This run uses the ASAP7 PDK with modified .lib files. The gates' delay, capacitance and power values were changed, so the results differ from those of the original ASAP7. The other PDK files (.lef, .gds, wire RC) are unchanged.

==> config.mk <==
export PLATFORM = asap7
export DESIGN_NAME = axis_frame_sink
export DESIGN_NICKNAME = d
export VERILOG_FILES = /design/src/rtl/axis_frame_sink.sv
export SDC_FILE = /design/constraint.sdc
export NUM_CORES = 1
export LEC_CHECK = 0
export BC_NLDM_LIB_FILES = /design/modified/asap7sc7p5t_AO_RVT_FF_nldm_211120.lib /design/modified/asap7sc7p5t_INVBUF_RVT_FF_nldm_220122.lib /design/modified/asap7sc7p5t_OA_RVT_FF_nldm_211120.lib /design/modified/asap7sc7p5t_SIMPLE_RVT_FF_nldm_211120.lib /design/modified/asap7sc7p5t_SEQ_RVT_FF_nldm_220123.lib
export BUFFER_PORTS_ARGS = -buffer_cell BUFx2_ASAP7_75t_R
export CAP_MARGIN = 40
export CORE_MARGIN = 1.5
export CORE_UTILIZATION = 56
export CORNER = BC
export CTS_BUF_LIST = BUFx2_ASAP7_75t_R BUFx4_ASAP7_75t_R BUFx8_ASAP7_75t_R
export DETAILED_ROUTE_END_ITERATION = 16
export GPL_ROUTABILITY_DRIVEN = 0
export PLACE_DENSITY = 0.85
export SLEW_MARGIN = 10
export SYNTH_ARGS = -nofsm -noshare
export SYNTH_HDL_FRONTEND = slang
export SYNTH_SLANG_ARGS = --single-unit
==> constraint.sdc <==
# times in ps, capacitances in fF
create_clock -name aclk -period 790 [get_ports aclk]
set_input_delay 118.5 -clock aclk [delete_from_list [all_inputs] [get_ports aclk]]
set_output_delay 118.5 -clock aclk [all_outputs]
set_load 1 [all_outputs]
==> src/rtl/axis_frame_sink.sv <==
// AXI4-Stream frame sink: programmable tready backpressure,
// SOF/SOL/EOL/EOF framing checks, line/frame measurement and checksum.
module axis_frame_sink #(
  parameter int DATA_WIDTH = 64,
  parameter int USER_WIDTH = 4,
  parameter int CNT_WIDTH  = 16
) (
  input  logic                  aclk,
  input  logic                  aclk_reset,
  input  logic                  s_axis_tvalid,
  output logic                  s_axis_tready,
  input  logic [DATA_WIDTH-1:0] s_axis_tdata,
  input  logic [USER_WIDTH-1:0] s_axis_tuser,
  input  logic                  s_axis_tlast,
  input  logic [15:0]           bp_pattern,
  input  logic                  bp_enable,
  input  logic                  clr_status,
  output logic                  frame_done,
  output logic [CNT_WIDTH-1:0]  frame_cnt,
  output logic [CNT_WIDTH-1:0]  line_beats,
  output logic [CNT_WIDTH-1:0]  frame_lines,
  output logic [31:0]           frame_csum,
  output logic [3:0]            err_flags
);

  localparam int LANES = DATA_WIDTH / 32;

  typedef enum logic [1:0] {
    IDLE = 2'd0,
    LINE = 2'd1,
    GAP  = 2'd2
  } state_t;

  state_t state;

  logic [15:0] rot;
  logic        started;
  logic        bp_q;
  logic        tready_q;

  assign s_axis_tready = tready_q;

  // Rotator is (re)loaded so that pattern bit 0 governs the next cycle.
  always_ff @(posedge aclk or posedge aclk_reset) begin
    if (aclk_reset) begin
      rot      <= '0;
      started  <= 1'b0;
      bp_q     <= 1'b0;
      tready_q <= 1'b0;
    end else begin
      bp_q <= bp_enable;
      if (!started) begin
        started <= 1'b1;
        rot     <= bp_pattern;
      end else if (bp_enable && !bp_q) begin
        rot      <= {bp_pattern[0], bp_pattern[15:1]};
        tready_q <= bp_pattern[0];
      end else begin
        rot      <= {rot[0], rot[15:1]};
        tready_q <= bp_enable ? rot[0] : 1'b1;
      end
    end
  end

  logic [31:0] beat_sum;

  always_comb begin
    beat_sum = '0;
    for (int i = 0; i < LANES; i++) begin
      beat_sum = beat_sum + s_axis_tdata[i*32 +: 32];
    end
  end

  logic sof, eof, sol, eol;
  logic acc, abort, start, drop, cont, take;
  logic line_end, frame_end, first_line;
  logic len_err, order_err, tlast_err;

  logic [CNT_WIDTH-1:0] beat;
  logic [CNT_WIDTH-1:0] lines;
  logic [CNT_WIDTH-1:0] ref_len;
  logic [CNT_WIDTH-1:0] beat_cur;
  logic [CNT_WIDTH-1:0] lines_base;
  logic [CNT_WIDTH-1:0] ref_cur;
  logic [31:0]          csum;
  logic [31:0]          csum_cur;

  assign sof = s_axis_tuser[0];
  assign eof = s_axis_tuser[1];
  assign sol = s_axis_tuser[2];
  assign eol = s_axis_tuser[3];

  assign acc   = s_axis_tvalid && tready_q;
  assign abort = acc && sof && (state != IDLE);
  assign start = acc && ((state == IDLE && sof && sol) || abort);
  assign drop  = acc && (state == IDLE) && !(sof && sol);
  assign cont  = acc && (state != IDLE) && !sof;
  assign take  = start || cont;

  // A beat arriving in GAP always opens a new line, SOL or not.
  assign beat_cur   = (start || state == GAP) ? CNT_WIDTH'(1)
                                              : beat + CNT_WIDTH'(1);
  assign csum_cur   = (start ? 32'd0 : csum) + beat_sum;
  assign lines_base = start ? '0 : lines;
  assign first_line = (lines_base == '0);
  assign ref_cur    = first_line ? beat_cur : ref_len;

  assign line_end  = take && eol;
  assign frame_end = line_end && eof;
  assign len_err   = line_end && !first_line && (beat_cur != ref_len);
  assign order_err = drop || (cont && state == GAP && !sol)
                          || (take && eof && !eol);
  assign tlast_err = acc && (s_axis_tlast != eol);

  always_ff @(posedge aclk or posedge aclk_reset) begin
    if (aclk_reset) begin
      state       <= IDLE;
      beat        <= '0;
      lines       <= '0;
      ref_len     <= '0;
      csum        <= '0;
      frame_done  <= 1'b0;
      frame_cnt   <= '0;
      line_beats  <= '0;
      frame_lines <= '0;
      frame_csum  <= '0;
      err_flags   <= '0;
    end else begin
      frame_done <= frame_end;
      frame_cnt  <= (clr_status ? '0 : frame_cnt)
                    + CNT_WIDTH'(frame_end);
      err_flags  <= (clr_status ? 4'b0 : err_flags)
                    | {abort, tlast_err, len_err, order_err};
      if (take) begin
        beat  <= beat_cur;
        csum  <= csum_cur;
        lines <= line_end ? lines_base + CNT_WIDTH'(1) : lines_base;
        if (line_end) ref_len <= ref_cur;
        if (frame_end)     state <= IDLE;
        else if (line_end) state <= GAP;
        else               state <= LINE;
      end
      if (frame_end) begin
        frame_lines <= lines_base + CNT_WIDTH'(1);
        line_beats  <= ref_cur;
        frame_csum  <= csum_cur;
      end
    end
  end

endmodule

==> asap7_excerpts/config.mk <==
# From asap7/config.mk (excerpt)
# A value set with ?= is a default, which the design's own settings replace.
export DONT_USE_CELLS          = *x1p*_ASAP7* *xp*_ASAP7*
export DONT_USE_CELLS          += SDF* ICG*
export IO_PLACER_H             ?= M4
export IO_PLACER_V             ?= M5
export PLACE_DENSITY ?= 0.60
export MIN_ROUTING_LAYER       ?= M2
export MIN_CLK_ROUTING_LAYER   ?= M4
export MAX_ROUTING_LAYER       ?= M7
==> asap7_excerpts/tech.lef <==
# From asap7/lef/asap7_tech_1x_201209.lef (excerpt)
LAYER M2
  TYPE ROUTING ;
  DIRECTION HORIZONTAL ;
  WIDTH 0.018 ;
  PITCH 0.045 0.036 ;
END M2
LAYER M3
  TYPE ROUTING ;
  DIRECTION VERTICAL ;
  PITCH 0.036 ;
  WIDTH 0.018 ;
END M3
LAYER M4
  TYPE ROUTING ;
  DIRECTION HORIZONTAL ;
  PITCH 0.048 ;
  WIDTH 0.024 ;
END M4
LAYER M5
  TYPE ROUTING ;
  DIRECTION VERTICAL ;
  PITCH 0.048 ;
  WIDTH 0.024 ;
END M5
LAYER M6
  TYPE ROUTING ;
  DIRECTION HORIZONTAL ;
  PITCH 0.064 ;
  WIDTH 0.032 ;
END M6
LAYER M7
  TYPE ROUTING ;
  DIRECTION VERTICAL ;
  PITCH 0.064 ;
  WIDTH 0.032 ;
  TYPE ROUTING ;
  DIRECTION VERTICAL ;
END M7
# From asap7/lef/asap7sc7p5t_28_R_1x_220121a.lef (excerpt)
SITE asap7sc7p5t
  CLASS CORE ;
  SIZE 0.054 BY 0.270 ;
END asap7sc7p5t
==> asap7_excerpts/setRC.tcl <==
# From asap7/setRC.tcl (excerpt)
# Resistance in kohm and capacitance in fF, per um of wire. Final timing uses extracted values instead.
set_layer_rc -layer M2 -resistance 4.62311E-02 -capacitance 1.84542E-01
set_layer_rc -layer M3 -resistance 3.63251E-02 -capacitance 1.53955E-01
set_layer_rc -layer M4 -resistance 2.03083E-02 -capacitance 1.89434E-01
set_layer_rc -layer M5 -resistance 1.93005E-02 -capacitance 1.71593E-01
set_layer_rc -layer M6 -resistance 1.18619E-02 -capacitance 1.76146E-01
set_layer_rc -layer M7 -resistance 1.25311E-02 -capacitance 1.47030E-01
set_wire_rc -signal -resistance 3.23151E-02 -capacitance 1.73323E-01
set_wire_rc -clock -resistance 5.13971E-02 -capacitance 1.44549E-01
==> asap7_excerpts/modified/cells.lib <==
/* Modified .lib (not the original ASAP7 values) */
/* An excerpt, not the whole library; the values are the modified ones that the flow read. Cells:
   for some kinds of gate, the type with the most total area after synthesis of run 1. Some cells of
   the worst setup path after synthesis of run 1 are included. Delay tables are given for some arcs
   of that path, cut to the rows and columns near its slews and loads. Where several tables fit an
   arc's edges, the slowest sets its delay; tables that set no delay on this path are left out.
   Further tables are examples, with their first few index points only. All files have the units and
   conditions of the first. Other cells, attributes and tables are omitted. */
/* /design/modified/asap7sc7p5t_AO_RVT_FF_nldm_211120.lib (modified) */
library (asap7sc7p5t_AO_RVT_FF_nldm_211120) {
  delay_model : table_lookup;
  capacitive_load_unit (1,ff);
  leakage_power_unit : "1pW";
  time_unit : "1ps";
  voltage_unit : "1V";
  nom_voltage : 0.77;
  lu_table_template (delay_template_7x7_x1) {
    variable_1 : input_net_transition;
    variable_2 : total_output_net_capacitance;
  }
  cell (AO21x1_ASAP7_75t_R) {
    area : 0.08748;
    leakage_power () {
      value : 100.058;
    }
    pin (Y) {
      direction : output;
      function : "(A1 * A2) + (B)";
      max_capacitance : 46.08;
    }
    pin (A1) {
      direction : input;
      capacitance : 0.539407;
      rise_capacitance : 0.539407;
      fall_capacitance : 0.532089;
    }
    pin (A2) {
      direction : input;
      capacitance : 0.551731;
      rise_capacitance : 0.551731;
      fall_capacitance : 0.551581;
    }
    pin (B) {
      direction : input;
      capacitance : 0.551983;
      rise_capacitance : 0.545332;
      fall_capacitance : 0.551983;
    }
  }
  cell (AOI21x1_ASAP7_75t_R) {
    area : 0.11664;
    pin (Y) {
      direction : output;
      function : "(!A1 * !B) + (!A2 * !B)";
      max_capacitance : 23.04;
      timing () {
        related_pin : "A1";
        timing_sense : negative_unate;
        timing_type : combinational;
        cell_fall (delay_template_7x7_x1) {
          index_1 ("10, 20, 40");
          index_2 ("0.72, 1.44, 2.88, 5.76");
          values ( \
            "10.4587, 12.5782, 16.5588, 24.461", \
            "13.0497, 15.881, 20.5914, 28.5841", \
            "16.3163, 20.04, 26.2684, 36.423" \
          );
        }
      }
    }
    pin (A1) {
      direction : input;
      capacitance : 1.07862;
      rise_capacitance : 1.06425;
      fall_capacitance : 1.07862;
    }
    pin (A2) {
      direction : input;
      capacitance : 0.9481;
      rise_capacitance : 0.947291;
      fall_capacitance : 0.9481;
    }
    pin (B) {
      direction : input;
      capacitance : 1.08021;
      rise_capacitance : 1.08021;
      fall_capacitance : 1.07804;
    }
  }
}
/* /design/modified/asap7sc7p5t_INVBUF_RVT_FF_nldm_220122.lib (modified) */
library (asap7sc7p5t_INVBUF_RVT_FF_nldm_211120) {
  lu_table_template (delay_template_7x7_x1) {
    variable_1 : input_net_transition;
    variable_2 : total_output_net_capacitance;
  }
  cell (BUFx2_ASAP7_75t_R) {
    area : 0.0729;
    leakage_power () {
      value : 86.1088;
    }
    pin (Y) {
      direction : output;
      function : "A";
      max_capacitance : 92.16;
      timing () {
        related_pin : "A";
        timing_sense : positive_unate;
        timing_type : combinational;
        cell_rise (delay_template_7x7_x1) {
          index_1 ("10, 20, 40, 80");
          index_2 ("5.76, 11.52");
          values ( \
            "27.8526, 38.2491", \
            "31.4812, 41.8762", \
            "36.5695, 47.0637", \
            "43.2876, 53.7041" \
          );
        }
      }
    }
    pin (A) {
      direction : input;
      capacitance : 0.490486;
      rise_capacitance : 0.490486;
      fall_capacitance : 0.4902;
    }
  }
  cell (INVx1_ASAP7_75t_R) {
    area : 0.04374;
    leakage_power () {
      value : 20.222;
    }
    pin (Y) {
      direction : output;
      function : "!A";
      max_capacitance : 46.08;
      timing () {
        related_pin : "A";
        timing_sense : negative_unate;
        timing_type : combinational;
        cell_rise (delay_template_7x7_x1) {
          index_1 ("5, 10, 20");
          index_2 ("0.72, 1.44, 2.88");
          values ( \
            "5.14806, 7.10554, 10.9386", \
            "6.61307, 8.77241, 12.5882", \
            "8.68634, 11.5546, 16.0743" \
          );
        }
      }
    }
    pin (A) {
      direction : input;
      capacitance : 0.622182;
      rise_capacitance : 0.622147;
      fall_capacitance : 0.622182;
    }
  }
}
/* /design/modified/asap7sc7p5t_OA_RVT_FF_nldm_211120.lib (modified) */
library (asap7sc7p5t_OA_RVT_FF_nldm_211120) {
  lu_table_template (delay_template_7x7_x1) {
    variable_1 : input_net_transition;
    variable_2 : total_output_net_capacitance;
  }
  power_lut_template (power_template_7x7_x1) {
    variable_1 : input_transition_time;
    variable_2 : total_output_net_capacitance;
  }
  cell (OA21x2_ASAP7_75t_R) {
    area : 0.10206;
    leakage_power () {
      value : 127.864;
    }
    pin (Y) {
      direction : output;
      function : "(A1 * B) + (A2 * B)";
      max_capacitance : 92.16;
      internal_power () {
        related_pin : "B";
        when : "(!A1 * A2)";
        rise_power (power_template_7x7_x1) {
          index_1 ("5, 10, 20");
          index_2 ("1.44, 2.88, 5.76");
          values ( \
            "0.192357, 0.201259, 0.211179", \
            "0.18713, 0.195441, 0.205888", \
            "0.182917, 0.188864, 0.192528" \
          );
        }
      }
    }
    pin (A1) {
      direction : input;
      capacitance : 0.630724;
      rise_capacitance : 0.622322;
      fall_capacitance : 0.630724;
    }
    pin (A2) {
      direction : input;
      capacitance : 0.66146;
      rise_capacitance : 0.66146;
      fall_capacitance : 0.661389;
    }
    pin (B) {
      direction : input;
      capacitance : 0.649047;
      rise_capacitance : 0.649047;
      fall_capacitance : 0.641837;
    }
  }
  cell (OAI21x1_ASAP7_75t_R) {
    area : 0.11664;
    pin (Y) {
      direction : output;
      function : "(!A1 * !A2) + (!B)";
      max_capacitance : 46.08;
      timing () {
        related_pin : "A2";
        timing_sense : negative_unate;
        timing_type : combinational;
        cell_rise (delay_template_7x7_x1) {
          index_1 ("5, 10, 20");
          index_2 ("0.72, 1.44, 2.88");
          values ( \
            "8.07984, 10.0704, 13.9857", \
            "9.32476, 11.3436, 15.2763", \
            "11.2596, 13.5657, 17.8173" \
          );
        }
      }
    }
    pin (A1) {
      direction : input;
      capacitance : 1.26399;
      rise_capacitance : 1.26399;
      fall_capacitance : 1.24942;
    }
    pin (A2) {
      direction : input;
      capacitance : 1.1005;
      rise_capacitance : 1.09916;
      fall_capacitance : 1.1005;
    }
    pin (B) {
      direction : input;
      capacitance : 1.40647;
      rise_capacitance : 1.40584;
      fall_capacitance : 1.40647;
    }
  }
}
/* /design/modified/asap7sc7p5t_SIMPLE_RVT_FF_nldm_211120.lib (modified) */
library (asap7sc7p5t_SIMPLE_RVT_FF_nldm_250407) {
  lu_table_template (delay_template_7x7) {
    variable_1 : input_net_transition;
    variable_2 : total_output_net_capacitance;
  }
  power_lut_template (power_template_7x7) {
    variable_1 : input_transition_time;
    variable_2 : total_output_net_capacitance;
  }
  cell (AND2x2_ASAP7_75t_R) {
    area : 0.08748;
    cell_leakage_power : 64.8865;
    leakage_power () {
      value : 64.8865;
    }
    pin (Y) {
      direction : output;
      function : "(A * B)";
      max_capacitance : 92.16;
      timing () {
        related_pin : "A";
        timing_sense : positive_unate;
        timing_type : combinational;
        cell_rise (delay_template_7x7) {
          index_1 ("10, 20, 40");
          index_2 ("2.88, 5.76");
          values ( \
            "16.15, 19.9987", \
            "17.7161, 21.5762", \
            "19.9957, 23.9244" \
          );
        }
      }
    }
    pin (A) {
      direction : input;
      capacitance : 0.492008;
      rise_capacitance : 0.492008;
      fall_capacitance : 0.482185;
    }
    pin (B) {
      direction : input;
      capacitance : 0.502;
      rise_capacitance : 0.501241;
      fall_capacitance : 0.502;
    }
  }
  cell (FAx1_ASAP7_75t_R) {
    area : 0.20412;
    cell_leakage_power : 136.704;
    leakage_power () {
      value : 136.704;
    }
    pin (CON) {
      direction : output;
      function : "(!A * !B) + (!A * !CI) + (!B * !CI)";
      max_capacitance : 46.08;
    }
    pin (SN) {
      direction : output;
      function : "(A * B * !CI) + (A * !B * CI) + (!A * B * CI) + (!A * !B * !CI)";
      max_capacitance : 46.08;
      timing () {
        related_pin : "CI";
        timing_sense : positive_unate;
        timing_type : combinational;
        when : "(!A * B)";
        cell_fall (delay_template_7x7) {
          index_1 ("10, 20, 40, 80");
          index_2 ("1.44, 2.88");
          values ( \
            "55.9714, 83.4521", \
            "60.5034, 88.0968", \
            "69.3191, 97.4952", \
            "83.412, 114.643" \
          );
        }
      }
    }
    pin (A) {
      direction : input;
      capacitance : 1.61419;
      rise_capacitance : 1.61419;
      fall_capacitance : 1.61271;
    }
    pin (B) {
      direction : input;
      capacitance : 1.77116;
      rise_capacitance : 1.76858;
      fall_capacitance : 1.77116;
    }
    pin (CI) {
      direction : input;
      capacitance : 1.30452;
      rise_capacitance : 1.30274;
      fall_capacitance : 1.30452;
    }
  }
  cell (NAND2x1_ASAP7_75t_R) {
    area : 0.08748;
    cell_leakage_power : 54.7671;
    leakage_power () {
      value : 54.7671;
    }
    pin (Y) {
      direction : output;
      function : "(!A) + (!B)";
      max_capacitance : 46.08;
      timing () {
        related_pin : "A";
        timing_sense : negative_unate;
        timing_type : combinational;
        cell_rise (delay_template_7x7) {
          index_1 ("5, 10");
          index_2 ("0.72, 1.44");
          values ( \
            "7.67739, 9.65963", \
            "9.30004, 11.2941" \
          );
        }
      }
    }
    pin (A) {
      direction : input;
      capacitance : 1.02503;
      rise_capacitance : 1.02503;
      fall_capacitance : 0.993044;
    }
    pin (B) {
      direction : input;
      capacitance : 1.02652;
      rise_capacitance : 1.02499;
      fall_capacitance : 1.02652;
    }
  }
  cell (NOR2x1_ASAP7_75t_R) {
    area : 0.08748;
    cell_leakage_power : 49.084;
    leakage_power () {
      value : 49.084;
    }
    pin (Y) {
      direction : output;
      function : "(!A * !B)";
      max_capacitance : 46.08;
      timing () {
        related_pin : "B";
        timing_sense : negative_unate;
        timing_type : combinational;
        cell_rise (delay_template_7x7) {
          index_1 ("40, 80");
          index_2 ("0.72, 1.44");
          values ( \
            "17.9203, 23.565", \
            "22.7634, 30.1537" \
          );
        }
      }
    }
    pin (A) {
      direction : input;
      capacitance : 1.02407;
      rise_capacitance : 0.989585;
      fall_capacitance : 1.02407;
    }
    pin (B) {
      direction : input;
      capacitance : 1.03794;
      rise_capacitance : 1.03794;
      fall_capacitance : 1.0361;
    }
  }
  cell (OR3x1_ASAP7_75t_R) {
    area : 0.08748;
    cell_leakage_power : 79.3593;
    leakage_power () {
      value : 79.3593;
    }
    pin (Y) {
      direction : output;
      function : "(A) + (B) + (C)";
      max_capacitance : 46.08;
      timing () {
        related_pin : "A";
        timing_sense : positive_unate;
        timing_type : combinational;
        cell_rise (delay_template_7x7) {
          index_1 ("5, 10");
          index_2 ("0.72, 1.44");
          values ( \
            "10.2851, 12.4281", \
            "11.734, 13.8797" \
          );
        }
      }
    }
    pin (A) {
      direction : input;
      capacitance : 0.516419;
      rise_capacitance : 0.516419;
      fall_capacitance : 0.515449;
    }
    pin (B) {
      direction : input;
      capacitance : 0.484418;
      rise_capacitance : 0.475153;
      fall_capacitance : 0.484418;
    }
    pin (C) {
      direction : input;
      capacitance : 0.510552;
      rise_capacitance : 0.500199;
      fall_capacitance : 0.510552;
    }
  }
  cell (TIEHIx1_ASAP7_75t_R) {
    area : 0.04374;
    cell_leakage_power : 0.536205;
    leakage_power () {
      value : 0.536205;
    }
    pin (H) {
      direction : output;
      function : "1";
    }
  }
  cell (XNOR2x2_ASAP7_75t_R) {
    area : 0.16038;
    cell_leakage_power : 155.909;
    leakage_power () {
      value : 155.909;
    }
    pin (Y) {
      direction : output;
      function : "(A * B) + (!A * !B)";
      max_capacitance : 92.16;
      timing () {
        related_pin : "B";
        timing_sense : non_unate;
        timing_type : combinational;
        cell_rise (delay_template_7x7) {
          index_1 ("5, 10, 20, 40");
          index_2 ("1.44, 2.88");
          values ( \
            "29.2038, 32.477", \
            "31.3171, 34.5803", \
            "35.1105, 38.3717", \
            "40.297, 43.5614" \
          );
        }
      }
      internal_power () {
        related_pin : "B";
        rise_power (power_template_7x7) {
          index_1 ("5, 10");
          index_2 ("1.44, 2.88, 5.76");
          values ( \
            "0.679068, 0.689784, 0.698879", \
            "0.672581, 0.682656, 0.692307" \
          );
        }
      }
    }
    pin (A) {
      direction : input;
      capacitance : 0.844147;
      rise_capacitance : 0.839147;
      fall_capacitance : 0.844147;
    }
    pin (B) {
      direction : input;
      capacitance : 0.791185;
      rise_capacitance : 0.791185;
      fall_capacitance : 0.716209;
    }
  }
}
/* /design/modified/asap7sc7p5t_SEQ_RVT_FF_nldm_220123.lib (modified) */
library (asap7sc7p5t_SEQ_RVT_FF_nldm_220123) {
  lu_table_template (delay_template_7x7) {
    variable_1 : input_net_transition;
    variable_2 : total_output_net_capacitance;
  }
  power_lut_template (passive_power_template_7x1) {
    variable_1 : input_transition_time;
  }
  cell (DFFASRHQNx1_ASAP7_75t_R) {
    area : 0.37908;
    leakage_power () {
      value : 137.283;
    }
    pin (QN) {
      direction : output;
      function : "IQN";
      max_capacitance : 46.08;
      timing () {
        related_pin : "CLK";
        timing_sense : non_unate;
        timing_type : rising_edge;
        cell_rise (delay_template_7x7) {
          index_1 ("5, 10");
          index_2 ("0.72, 1.44");
          values ( \
            "39.53, 43.3091", \
            "41.1511, 44.9411" \
          );
        }
      }
    }
    pin (CLK) {
      direction : input;
      capacitance : 0.362269;
      rise_capacitance : 0.362269;
      fall_capacitance : 0.36213;
      internal_power () {
        when : "(!D * !RESETN * !SETN * !QN)";
        rise_power (passive_power_template_7x1) {
          index_1 ("5, 10");
          values ( \
            "0.291015, 0.286804" \
          );
        }
      }
    }
    pin (D) {
      direction : input;
      capacitance : 0.448869;
      rise_capacitance : 0.448869;
      fall_capacitance : 0.446768;
    }
    pin (RESETN) {
      direction : input;
      capacitance : 0.578094;
      rise_capacitance : 0.578094;
      fall_capacitance : 0.576218;
    }
    pin (SETN) {
      direction : input;
      capacitance : 0.838411;
      rise_capacitance : 0.836719;
      fall_capacitance : 0.838411;
    }
    ff (IQN,IQNN) {
      clear : "!SETN";
      clocked_on : "CLK";
      next_state : "!D";
      preset : "!RESETN";
    }
  }
}
Results with the modified .lib:
**Yosys cells after proc, flatten, opt, wreduce, memory -nomap -nowiden**

Cells that the tools add are included.

- Register bits: 186
- Bits in latches: 0
- Memory bits (writable): 0
- ROM bits: 0
- Input bits: 90
- Output and inout bits: 86
- Word-level logic and storage cells: 73
- Memories kept: 0

- Add/subtract/negate cells: 5
- $mul: 0
- Divide/modulo/power cells: 0
- $lt $le $gt $ge: 0
- Equality and inequality tests: 3
- Shift operators: 0
- Muxes and demuxes: 13
- Bitwise logic cells: 1
- Reductions and logical operators: 36

Operator list:

| kind | count |
|---|---|
| two-way mux 16 bit | 7 |
| adder 32 bit | 2 |
| adder 16 x 1 -> 16 bit (second input constant) | 2 |
| two-way mux 32 bit | 1 |
| logical AND 1 bit | 21 |
| adder 16 x 1 -> 16 bit | 1 |
| zero test 16 bit | 1 |
| inequality test 16 bit | 1 |
| zero test 1 bit | 6 |
| logical OR 1 bit | 5 |
| two-way mux 2 bit | 2 |
| two-way mux 4 bit | 1 |
| bitwise OR 4 bit | 1 |
| == test 2 bit (second input constant) | 1 |
| zero test 2 bit | 1 |
| two-way mux 1 bit | 2 |
| AND reduction 2 bit | 1 |
| nonzero test 2 bit | 1 |
| inequality test 1 bit | 1 |

**Longest topological paths before layout**

Gate-level depths: netlist of run 1.

- Depth in word-level cells: 11
- Mapped depth: 18

**Worst setup path before layout of run 1**

No wires, ideal clock.

- Kind: in2reg
- From: input s_axis_tvalid
- To: register csum[13]
- Library setup time: 15.9 ps
- Arrival time: 651.6 ps
- Data required time: 774.1 ps
- Path slack: 122.4 ps
- Cell stages on the path: 17
- Path buffers: 3
- Cells stage by stage: AND3x1 -> BUFx3 -> AND2x2 -> BUFx2 -> BUFx2 -> NOR2x1 -> FAx1 -> NOR2x1 -> FAx1 -> MAJx2 -> OAI21x1 -> AO211x2 -> AOI21x1 -> MAJx2 -> MAJx2 -> XNOR2x2 -> AO21x1

- Cells in the longest elaborated chain, start to end: 7
- Elaborated cells between the ends (all ways): 10
- Classes of those cells: 1 x add/sub; 1 x mux; 8 x reduce/logical

RTL lines:

| item | RTL line | RTL |
|---|---|---|
| start: declaration | 10 | `input logic s_axis_tvalid,` |
| logical AND 1 bit (*) | 93 | `assign acc = s_axis_tvalid && tready_q;` |
| logical AND 1 bit (2 in a row) | 94 | `assign abort = acc && sof && (state != IDLE);` |
| logical OR 1 bit | 95 | `assign start = acc && ((state == IDLE && sof && sol) \|\| abort);` |
| logical AND 1 bit | 95 |  |
| two-way mux 32 bit | 103 | `assign csum_cur = (start ? 32'd0 : csum) + beat_sum;` |
| adder 32 bit | 103 |  |
| end signal: assignment | 136 | `csum <= csum_cur;` |
| end: declaration | 85 | `logic [31:0] csum;` |

Every way passes the cells marked *; elsewhere a longest branch is shown, timed or not.
A chain may end at the register's enable or synchronous reset.

**Worst setup path in the final report of run 1**

- From: register tready_q (netlist: s_axis_tready)
- To: register frame_csum[27]

- Cells in the longest elaborated chain, start to end: 8
- Elaborated cells between the ends (all ways): 12
- Classes of those cells: 1 x add/sub; 1 x mux; 10 x reduce/logical

RTL lines:

| item | RTL line | RTL |
|---|---|---|
| start: declaration | 39 | `logic tready_q;` |
| start signal: assignment | 57 | `tready_q <= bp_pattern[0];` |
| start signal: assignment | 60 | `tready_q <= bp_enable ? rot[0] : 1'b1;` |
| logical AND 1 bit (*) | 93 |  |
| parallel branches: the longest is 7 deep, another holds adder 32 bit | n/a |  |
| end signal: assignment | 146 | `frame_csum <= csum_cur;` |
| end: declaration | 22 | `output logic [31:0] frame_csum,` |

Every way passes the cells marked *.

**The excerpt's cells in the synthesized netlist of run 1**

Instances and area:

| cell | count | area (µm²) |
|---|---|---|
| DFFASRHQNx1 | 186 | 70.509 |
| OA21x2 | 101 | 10.308 |
| XNOR2x2 | 60 | 9.623 |
| NOR2x1 | 105 | 9.185 |
| NAND2x1 | 101 | 8.835 |
| FAx1 | 32 | 6.532 |
| AO21x1 | 74 | 6.474 |
| INVx1 | 130 | 5.686 |
| OR3x1 | 64 | 5.599 |
| BUFx2 | 68 | 4.957 |
| AND2x2 | 56 | 4.899 |
| AOI21x1 | 31 | 3.616 |
| OAI21x1 | 19 | 2.216 |
| TIEHIx1 | 1 | 0.044 |
| other types (30) | 307 | 36.640 |
| all cells | 1335 | 185.122 |

**Cell delays on the worst setup path before layout of run 1**

No wires, ideal clock.

- Kind: in2reg
- Arrival at the input port: 118.5 ps

Arc by arc:

| cell | pins | edges | slew at the input (ps) | load capacitance (fF) | arc delay (ps) |
|---|---|---|---|---|---|
| AND3x1 | C -> Y | rise -> rise | 0.0 | 0.59 | 14.2 |
| BUFx3 | A -> Y | rise -> rise | 7.6 | 5.84 | 22.8 |
| AND2x2 | A -> Y | rise -> rise | 19.8 | 3.62 | 18.7 |
| BUFx2 | A -> Y | rise -> rise | 13.4 | 6.30 | 30.0 |
| BUFx2 | A -> Y | rise -> rise | 28.9 | 10.38 | 42.1 |
| NOR2x1 | B -> Y | rise -> fall | 45.3 | 1.30 | 22.5 |
| FAx1 | CI -> SN | fall -> fall | 26.0 | 2.54 | 84.3 |
| NOR2x1 | B -> Y | fall -> rise | 66.7 | 1.30 | 26.7 |
| FAx1 | CI -> CON | rise -> fall | 35.5 | 1.83 | 36.7 |
| MAJx2 | B -> Y | fall -> fall | 49.1 | 1.10 | 47.5 |
| OAI21x1 | A2 -> Y | fall -> rise | 14.4 | 2.62 | 15.6 |
| AO211x2 | A1 -> Y | rise -> rise | 22.9 | 3.55 | 40.0 |
| AOI21x1 | A1 -> Y | rise -> fall | 21.4 | 1.57 | 16.6 |
| MAJx2 | C -> Y | fall -> fall | 20.5 | 0.85 | 33.9 |
| MAJx2 | C -> Y | fall -> fall | 14.5 | 0.72 | 31.4 |
| XNOR2x2 | B -> Y | fall -> rise | 13.5 | 1.10 | 31.9 |
| AO21x1 | A2 -> Y | rise -> rise | 11.6 | 0.45 | 18.0 |

- Arrival time: 651.6 ps
- Data required time: 774.1 ps
- Path slack: 122.4 ps

Results with the modified .lib:
==> results of run 1 <==
[metrics by stage]
stage	hold slack (ps)	instances	setup slack, ps
6_report	41.0	1791	131
5_1_grt	42.0	1791	108
4_1_cts	40.8	1791	133
3_5_place_dp	40.5	1761	80.9
3_3_place_gp	40.3	1757	88.6
2_1_floorplan	39.0	1521	122
[registers in the layout, summed over array words and instances, names as in the netlist]
name,count
beat,16
line_beats,16
bp_q,1
s_axis_tready,1
frame_lines,16
ref_len,16
csum,32
rot,16
started,1
state,2
err_flags,4
frame_csum,32
frame_done,1
lines,16
frame_cnt,16
[per-layer routing]
| metal | up-vias | part of all wire, % | routed length [um] |
|---|---|---|---|
| M7 | - | 0 | 0 |
| M6 | 0 | 0 | 0 |
| M5 | 0 | 2.5 | 95 |
| M4 | 122 | 12 | 446 |
| M3 | 909 | 50 | 1920 |
| M2 | 7399 | 36 | 1400 |
| M1 | 4842 | - | - |
[worst paths after layout]
check | start | to | slack, ps | cells after the start
setup / recovery | s_axis_tready | frame_csum[27] | 131 | 15
hold / removal | frame_lines[15] | frame_lines[15] | 41 | 1
setup reg to reg | s_axis_tready | frame_csum[27] | 131 | 15
hold reg to reg | frame_lines[15] | frame_lines[15] | 41 | 1
max in group asynchronous | aclk_reset | frame_lines[11] | 592 | 5
min in group asynchronous | aclk_reset | frame_csum[8] | 47 | 2
[layout make-up]
| class | instances | share of cell area (%) |
|---|---|---|
| clock inverter | 11 | 0.369 |
| timing repair buffer | 186 | 6.97 |
| tap | 132 | 1.84 |
| sequential | 186 | 33.7 |
| inverter | 131 | 2.76 |
| multi-input combinational | 939 | 49.1 |
| clock buffer | 19 | 1.45 |
| tie | 187 | 3.90 |
[cells in the final DEF, fill, tap and decap left out, types with 5 or more instances in the layout]
cell type / Yosys / layout
TIEHIx1: 1 / 187
BUFx8: 0 / 16
FAx1: 32 / 32
BUFx2: 68 / 177
INVx2: 1 / 5
MAJx2: 30 / 30
OAI21x1: 19 / 19
OAI22x1: 5 / 5
INVx3: 0 / 6
AND2x2: 56 / 56
OA31x2: 6 / 6
AOI21x1: 31 / 31
OR2x2: 46 / 46
AO32x1: 9 / 9
AOI211x1: 6 / 6
OA211x2: 28 / 28
OR4x1: 21 / 21
NOR2x1: 105 / 105
AND3x1: 52 / 52
OR5x1: 11 / 11
OR3x1: 64 / 63
DFFASRHQNx1: 186 / 186
BUFx3: 6 / 6
XNOR2x2: 60 / 60
AO21x1: 74 / 74
NAND2x1: 101 / 101
OA21x2: 101 / 101
AND4x1: 18 / 18
INVx1: 130 / 129
XOR2x2: 34 / 34
[where the power goes]
| part | total [mW] | switching (mW) | internal [mW] |
|---|---|---|---|
| combinational | 1.06 | 0.568 | 0.490 |
| sequential | 0.557 | 0.116 | 0.441 |
| clock | 0.158 | 0.105 | 0.0529 |
[cell families after synthesis]
family                   share of synthesized area, %
buffers and inverters                            6.36
AO/OA/AOI/OAI                                    18.1
adder cells (fa/ha/maj)                          5.65
XOR/XNOR                                         8.33
other                                          0.0236
AND/OR/NAND/NOR                                  23.5
flip-flops                                       38.1
==> summary.md, run 1 <==
| Metric | Value |
|---|---|
| Status | complete, no violations |
| Worst-Margin Slew | 239 ps |
| Skew-Pair Late Insertion Delay | 79 ps |
| Post-synth ARST share | 100% |
| Final min period | 659 ps |
| Area of the multi-input gates | 103 um2 |
| ANT nets after route | 0 |
| Setup violators final | 0 |
| Initial Utilization | 57.3% |
| Via Count | 13272 |
| Synth Instances | 1335 |
| CP Class | register to register |
| # rows | 66 |
| M3 Use GR | 20.7% |
| Clock buffer depth | 2 |
| PortBufs | 175 |
| Pleak | 107 nW |
| Grt M2 use | 24.2% |
| M4 global-route usage | 3.25% |
| Final wirelength | 3870 um |
| Top_reg_cell synth | DFFASRHQNx1 |
| Warnings from Yosys | 1 |
| Vias per Instance | 7.41 |
| Total power after layout | 1.77 mW |
| Post-CTS setup buffers | 0 |
| Worst Path Buf+Inv | 1 |
| Yosys cell types | 44 |
| Top delay family on crit path | adder cells |
| Die Span Y | 21.2 um |
| Largest net degree at the start of global routing | 70 |
| Post-Syn Area | 185 um2 |
| Pwr dens | 8460 nW/um2 |
| DR pass1 iterations | 4 |
| Sequential share of the synthesized area | 38.1% |
| Core area | 323 um2 |
| Placed Area | 206 um2 |
| Fill cells | 1649 |
| First-pass GRT wire length | 6140 um |
| Synth Area per Inst | 0.139 um2 |
| # IOs | 176 |
| Final-report max-slew violation count | 0 |
| Core Util, Final | 64.8% |
| Clock skew | 4.57 ps |
| H-Tree Depth | 4 |
| Cell taking the most area after synthesis | DFFASRHQNx1 |
| Critical Path Start Type | register |
| Max_cap viols | 0 |
| CTS tree | built |
| Hold Crit Class | register to register |
| WP data arrival | 723 ps |
| Synth top area cells | DFFASRHQNx1 38%, OA21x2 5.6%, XNOR2x2 5.2% |
| N_diodes | 0 |
| Critical Path RT | 853 ps |
| Crit end category | register |
| Finished Cell Area | 210 um2 |
| Tcrit/Tclk final | 83.5% |
| Vias in the first global route | 11954 |
| CP max stage cell | FAx1 |
| Num CTS Buffers | 17 |
| Total negative slack | 0 ps |
| Share of post-route cells with drive strength above 1 | 35.7% |
| Resized Gates After CTS | 0 |
| Drt initial violations | 301 |
| Unrepaired setup endpoints after global routing | no |
| Rel. slew slack | 25.2% |
| Die width | 21.2 um |
| Drt wl/cell | 2.16 um |
| Commonest cells in the netlist | 186 x DFFASRHQNx1, 130 x INVx1, 105 x NOR2x1 |
| Grt total ovfl | 0 |
| Post-route DRC | 0 |
| Synthesis-stage register bit count | 186 |
| Post-synth top area share | 38.1% |
| Synth-to-layout area growth | 13.2% |
| CTS Sinks | 186 |
| CTS root buffer | BUFx4 |
| Final HPWL DP | 2930 um |
| GR peak layer | M2 |
| Global Route Usage Sum | 10.3% |
| # hold bufs at CTS | 0 |
| Hold Vio Cnt, Final | 0 |
| Worst-path clk slew | 18 ps |
| Register area | 70.5 um2 |
| Die ar. | 449 um2 |
| F_max | 1.52 GHz |
| Crit-path max FO | 33 |
| CP cell instances | INVx2 > AND3x1 > AND2x2 > NOR2x1 > FAx1 > NOR2x1 > FAx1 > MAJx2 > OAI21x1 > AO211x2 > AOI211x1 > OA211x2 > OA21x2 > XNOR2x2 > OA21x2 |
| Final #Nets | 1770 |
| Max IR drop VDD | 0.00280 V |
| Worst path max stage delay | 98 ps |
| Most frequent cell after synthesis | DFFASRHQNx1 |
No activity file was read; power rests on OpenSTA's default activity.
==> run 2, diff against run 1 <==
--- a/config.mk
+++ b/config.mk
@@ -9,12 +9,12 @@
 export BUFFER_PORTS_ARGS = -buffer_cell BUFx2_ASAP7_75t_R
 export CAP_MARGIN = 40
 export CORE_MARGIN = 1.5
-export CORE_UTILIZATION = 56
+export CORE_UTILIZATION = 55
 export CORNER = BC
 export CTS_BUF_LIST = BUFx2_ASAP7_75t_R BUFx4_ASAP7_75t_R BUFx8_ASAP7_75t_R
 export DETAILED_ROUTE_END_ITERATION = 16
 export GPL_ROUTABILITY_DRIVEN = 0
-export PLACE_DENSITY = 0.85
+export PLACE_DENSITY = 0.87
 export SLEW_MARGIN = 10
 export SYNTH_ARGS = -nofsm -noshare
 export SYNTH_HDL_FRONTEND = slang
==> constraint.sdc (replaced) <==
# times in ps, capacitances in fF
create_clock -name aclk -period 560 [get_ports aclk]
set_input_delay 84 -clock aclk [delete_from_list [all_inputs] [get_ports aclk]]
set_output_delay 84 -clock aclk [all_outputs]
set_load 1 [all_outputs]
Results with the modified .lib:
==> summary.md, run 2 (same netlist as run 1, synthesis figures left out) <==
| Metric | Value |
|---|---|
| DR pass1 iterations | 4 |
| Vias in the first global route | 12313 |
| Final #Nets | 1804 |
| Pwr dens | 12000 nW/um2 |
| Rel. slew slack | 44.2% |
| Die Span Y | 21.3 um |
| Critical Path Start Type | register |
| Setup violators final | 0 |
| Vias per Instance | 7.42 |
| Max_cap viols | 0 |
| Crit end category | register |
| Hold Vio Cnt, Final | 0 |
| First-pass GRT wire length | 6270 um |
| Critical Path RT | 625 ps |
| GR peak layer | M2 |
| Setup WS post-layout | 13.0 ps |
| Core area | 331 um2 |
| Psw | 1.16 mW |
| # IOs | 176 |
| # rows | 67 |
| M3 Use GR | 21.1% |
| F_max | 1.83 GHz |
| Initial Utilization | 55.9% |
| Synth-to-layout area growth | 15.6% |
| Final min period | 547 ps |
| M4 global-route usage | 3.12% |
| H-Tree Depth | 4 |
| Pre-CTS WS | -29.6 ps |
| Die ar. | 456 um2 |
| Placed cells | 1785 |
| CTS tree | built |
| Final wirelength | 3960 um |
| WP data arrival | 612 ps |
| Share of post-route cells with drive strength above 1 | 37.2% |
| Clock buffer depth | 2 |
| Global Route Usage Sum | 10.5% |
| CTS root buffer | BUFx4 |
| Sequential power share | 30.5% |
| Pleak | 110 nW |
| Final-report max-slew violation count | 0 |
| N_diodes | 0 |
| PortBufs | 175 |
| Largest registers | csum x32, frame_csum x32 |
| Num CTS Buffers | 17 |
| Drt wl/cell | 2.16 um |
| Clk pwr share | 9.9% |
| Commonest cells after routing, fill and taps aside | 187 x TIEHIx1, 186 x DFFASRHQNx1, 175 x BUFx2 |
| Total negative slack | 0 ps |
| Largest net degree at the start of global routing | 86 |
| Tcrit/Tclk final | 97.7% |
| Worst-path clk slew | 19 ps |
| Switching Fraction | 45.2% |
| Drt initial violations | 360 |
| ANT nets after route | 0 |
| Crit-path max FO | 15 |
| CP Class | register to register |
| CTS Sinks | 186 |
| Final HPWL DP | 2960 um |
| Die width | 21.3 um |
| Comb pwr share | 59.6% |
| Pint | 1.41 mW |
| Status | complete, no violations |
| Post-route DRC | 0 |
| Hold Crit Class | input port to register |
| Cell Count, Final, Fillers Out | 1829 |
| Resized Gates After CTS | 0 |
| Skew-Pair Late Insertion Delay | 81 ps |
| Max IR drop VDD | 0.00446 V |
| Commonest non-fill, non-tap cell in the layout | TIEHIx1 |
| Grt total ovfl | 0 |
| Grt M2 use | 24.1% |
| Clock skew | 4.86 ps |
| Via Count | 13575 |
| Worst-Margin Slew | 179 ps |
[run 2: power groups by stage]
stage	clock (mW)	sequential [mW]	combinational, mW
floorplan	0	0.759	1.31
global placement	0	0.791	1.48
detailed placement	0	0.794	1.50
CTS	0.256	0.783	1.51
global route	0.269	0.794	1.61
finish	0.254	0.783	1.53
[run 2: repair_timing]
item                                    in CTS  in global routing
pin swaps                                    1                  4
hold buffers                                 0                  0
endpoints found under the setup margin       4                  6
setup buffers                                2                 10
[run 2: routing by layer]
metal	wire, um	share of wire [%]	vias to the layer above
M1	-	-	4914
M2	1360	34	7546
M3	1960	50	982
M4	497	13	133
M5	140	3.5	0
M6	0	0	0
M7	0	0	-
[run 2: final cells by class]
class,instances,area [um2]
well taps,134,3.91
clock inverters,15,2.51
flip-flops and latches,186,70.5
inverters,131,5.77
clock buffers,17,2.90
repair buffers,220,17.2
fillers,1695,117
tie cells,187,8.18
multi-input cells,939,103
[run 2: worst paths after layout]
check | from | end | slack [ps] | cells after the start
setup / recovery | s_axis_tready | csum[22] | 13 | 15
hold / removal | s_axis_tuser[1] | state[1] | 12 | 2
setup reg to reg | s_axis_tready | csum[22] | 13 | 15
hold reg to reg | frame_lines[2] | frame_lines[2] | 41 | 1
max in group asynchronous | aclk_reset | frame_cnt[6] | 410 | 4
min in group asynchronous | aclk_reset | frame_csum[12] | 14 | 2
[run 2: metrics by stage]
step | utilization, % | power (mW) | instance area [um2] | hold WS [ps]
finish | 64.6 | 2.57 | 214 | 12.0
global route | 64.6 | 2.67 | 214 | 5.61
CTS | 64.4 | 2.55 | 213 | 6.01
detailed placement | 62.7 | 2.30 | 208 | 40.4
global placement | 62.6 | 2.27 | 207 | 40.3
floorplan | - | 2.06 | 194 | 39.0
[run 2: critical path, cell delays in order, from the launching register on]
cell and delay [ps]:
DFFASRHQNx1 56, INVx2 13, AND3x1 20, AND2x4 19, BUFx6f 31, NOR2x1 21
FAx1 92, XOR2x2 59, BUFx3 21, NAND2x1 9, OR4x1 27, AO21x1 30
AO31x2 28, OA211x2 35, XNOR2x2 36, OA21x2 17
==> run 3, diff against run 2 <==
--- a/config.mk
+++ b/config.mk
@@ -9,12 +9,11 @@
 export BUFFER_PORTS_ARGS = -buffer_cell BUFx2_ASAP7_75t_R
 export CAP_MARGIN = 40
 export CORE_MARGIN = 1.5
-export CORE_UTILIZATION = 55
+export CORE_UTILIZATION = 35
 export CORNER = BC
-export CTS_BUF_LIST = BUFx2_ASAP7_75t_R BUFx4_ASAP7_75t_R BUFx8_ASAP7_75t_R
 export DETAILED_ROUTE_END_ITERATION = 16
 export GPL_ROUTABILITY_DRIVEN = 0
-export PLACE_DENSITY = 0.87
+export PLACE_DENSITY = 0.62
 export SLEW_MARGIN = 10
 export SYNTH_ARGS = -nofsm -noshare
 export SYNTH_HDL_FRONTEND = slang
Results with the modified .lib:
==> summary.md, run 3 (same netlist as run 1, synthesis figures left out) <==
| Metric | Value |
|---|---|
| Status | complete, no violations |
| Fill cells | 2561 |
| Final-report max-slew violation count | 0 |
| Core area | 521 um2 |
| DR pass1 iterations | 4 |
| Worst path max stage delay | 84 ps |
| H-Tree Depth | 4 |
| Clock buffer depth | 2 |
| Drt initial violations | 271 |
| Pint | 1.49 mW |
| Initial Utilization | 35.6% |
| M3 routed WL | 2150 um |
| # hold bufs at CTS | 0 |
| Final wirelength | 4270 um |
| Worst-Margin Slew | 150 ps |
| Total negative slack | 0 ps |
| Tcrit/Tclk final | 95.9% |
| Switching Fraction | 44.0% |
| Largest registers | csum x32, frame_csum x32 |
| Crit end category | register |
| Max IR drop VDD | 0.00363 V |
| CTS root buffer | BUFx8 |
| Comb pwr share | 57.3% |
| F_max | 1.86 GHz |
| Critical Path Start Type | register |
| Unrepaired setup endpoints after global routing | no |
| Num CTS Buffers | 17 |
| Largest net degree at the start of global routing | 67 |
| Hold Vio Cnt, Final | 0 |
| Die Span Y | 26.0 um |
| CP cell instances | AND2x2 > NAND2x1 > AND2x4 > NOR2x1 > FAx1 > INVx1 > FAx1 > MAJx2 > OAI21x1 > AO211x2 > AOI211x1 > OA211x2 > OA21x2 > XNOR2x2 > OA21x2 |
| Final #Nets | 1801 |
| Critical Path RT | 621 ps |
| Resized Gates After CTS | 0 |
| M2 WL | 1620 um |
| Commonest non-fill, non-tap cell in the layout | TIEHIx1 |
| Synth-to-layout area growth | 17.2% |
| CP max stage cell | FAx1 |
| CP Class | register to register |
| Pwr dens | 12200 nW/um2 |
| Skew-Pair Late Insertion Delay | 79 ps |
| # IOs | 176 |
| Vias per Instance | 7.19 |
| Via Count | 13366 |
| Drt wl/cell | 2.30 um |
| Global Route Usage Sum | 7.76% |
| Hold Crit Class | input port to register |
| Crit-path max FO | 5 |
| Pleak | 114 nW |
| Final min period | 537 ps |
| Vias in the first global route | 12282 |
| CTS tree | built |
| First-pass GRT wire length | 6660 um |
| Commonest cells after routing, fill and taps aside | 187 x TIEHIx1, 186 x DFFASRHQNx1, 177 x BUFx2 |
| Worst-path clk slew | 14 ps |
| Placed Area | 210 um2 |
| ANT nets after route | 0 |
| Die ar. | 676 um2 |
| Share of post-route cells with drive strength above 1 | 37.1% |
| PortBufs | 175 |
| Core Util, Final | 41.7% |
| WP data arrival | 598 ps |
| # rows | 84 |
| Grt total ovfl | 0 |
| Sequential power share | 29.7% |
| Rel. slew slack | 53.2% |
| N_diodes | 0 |
| CTS Sinks | 186 |
| Clock skew | 6.46 ps |
| Clk pwr share | 13.1% |
| Psw | 1.17 mW |
| Max_cap viols | 0 |
| M4 WL post-DR | 346 um |
| Post-route DRC | 0 |
| Post-CTS setup buffers | 0 |
| Finished Cell Area | 217 um2 |
| Setup violators final | 0 |
| Final HPWL DP | 3190 um |
| Die width | 26.0 um |
==> run 3: changes by cell type in the layout (fill, tap and decap cells not counted), moves of 3 or more <==
cell          delta
BUFx6f           +4
INVx4            -4
BUFx16f         +18
BUFx8           -13
BUFx3            -7
CKINVDCx5p33     -3
INVx2            +3
==> run 3: final timing paths <==
path                                  from              to  slack (ps)  cells after the start
min reg2reg                 frame_lines[2]  frame_lines[2]          40                      1
min                        s_axis_tuser[1]        state[1]          17                      2
max in group asynchronous       aclk_reset        lines[3]         410                      4
max                               state[0]  frame_csum[27]          23                     15
max reg2reg                       state[0]  frame_csum[27]          23                     15
min in group asynchronous       aclk_reset         csum[4]          19                      2
==> run 3: stage by stage <==
| step | std cells | total power [mW] | setup WS (ps) | hold slack [ps] |
|---|---|---|---|---|
| after floorplan | 1521 | 2.06 | -12.9 | 39.0 |
| after global placement | 1825 | 2.31 | 3.31 | 40.5 |
| after detailed placement | 1828 | 2.32 | -3.76 | 40.4 |
| after CTS | 1860 | 2.68 | 22.7 | 10.7 |
| after global routing | 1860 | 2.79 | 1.03 | 9.44 |
| final | 1860 | 2.66 | 23.1 | 16.7 |
==> run 3: final cells by class <==
type / instances / area (um2) / area share (%)
clock inverters: 9 / 0.933 / 0.430
multi-input cells: 939 / 103 / 47.5
clock buffers: 23 / 6.27 / 2.89
tie cells: 187 / 8.18 / 3.77
inverters: 131 / 5.77 / 2.66
flip-flops and latches: 186 / 70.5 / 32.5
repair buffers: 217 / 17.4 / 8.01
well taps: 168 / 4.90 / 2.26
==> run 3: metal layers <==
layer | GRT usage [%] | up-vias | share of wire, %
M1 | - | 4904 | -
M2 | 17.4 | 7621 | 38
M3 | 15.8 | 681 | 50
M4 | 2.26 | 160 | 8.1
M5 | 2.42 | 0 | 3.8
M6 | 0 | 0 | 0
M7 | 0 | - | 0
==> run 3: critical path: cells and delay by family (launching register included) <==
family	cells	cell delay (ps)
AOI/OAI and AO/OA	6	168
xor gates and xnor gates	1	30
adders and majority gates	3	163
buffers and inverters	1	21
DFF	1	58
and+or+nand+nor	4	70
==> run 3: power groups by stage <==
stage,logic [mW],registers [mW],clock network (mW)
after detailed placement,1.52,0.795,0
after global routing,1.61,0.800,0.374
after floorplan,1.31,0.759,0
after CTS,1.53,0.787,0.358
after global placement,1.51,0.795,0
final,1.52,0.788,0.348
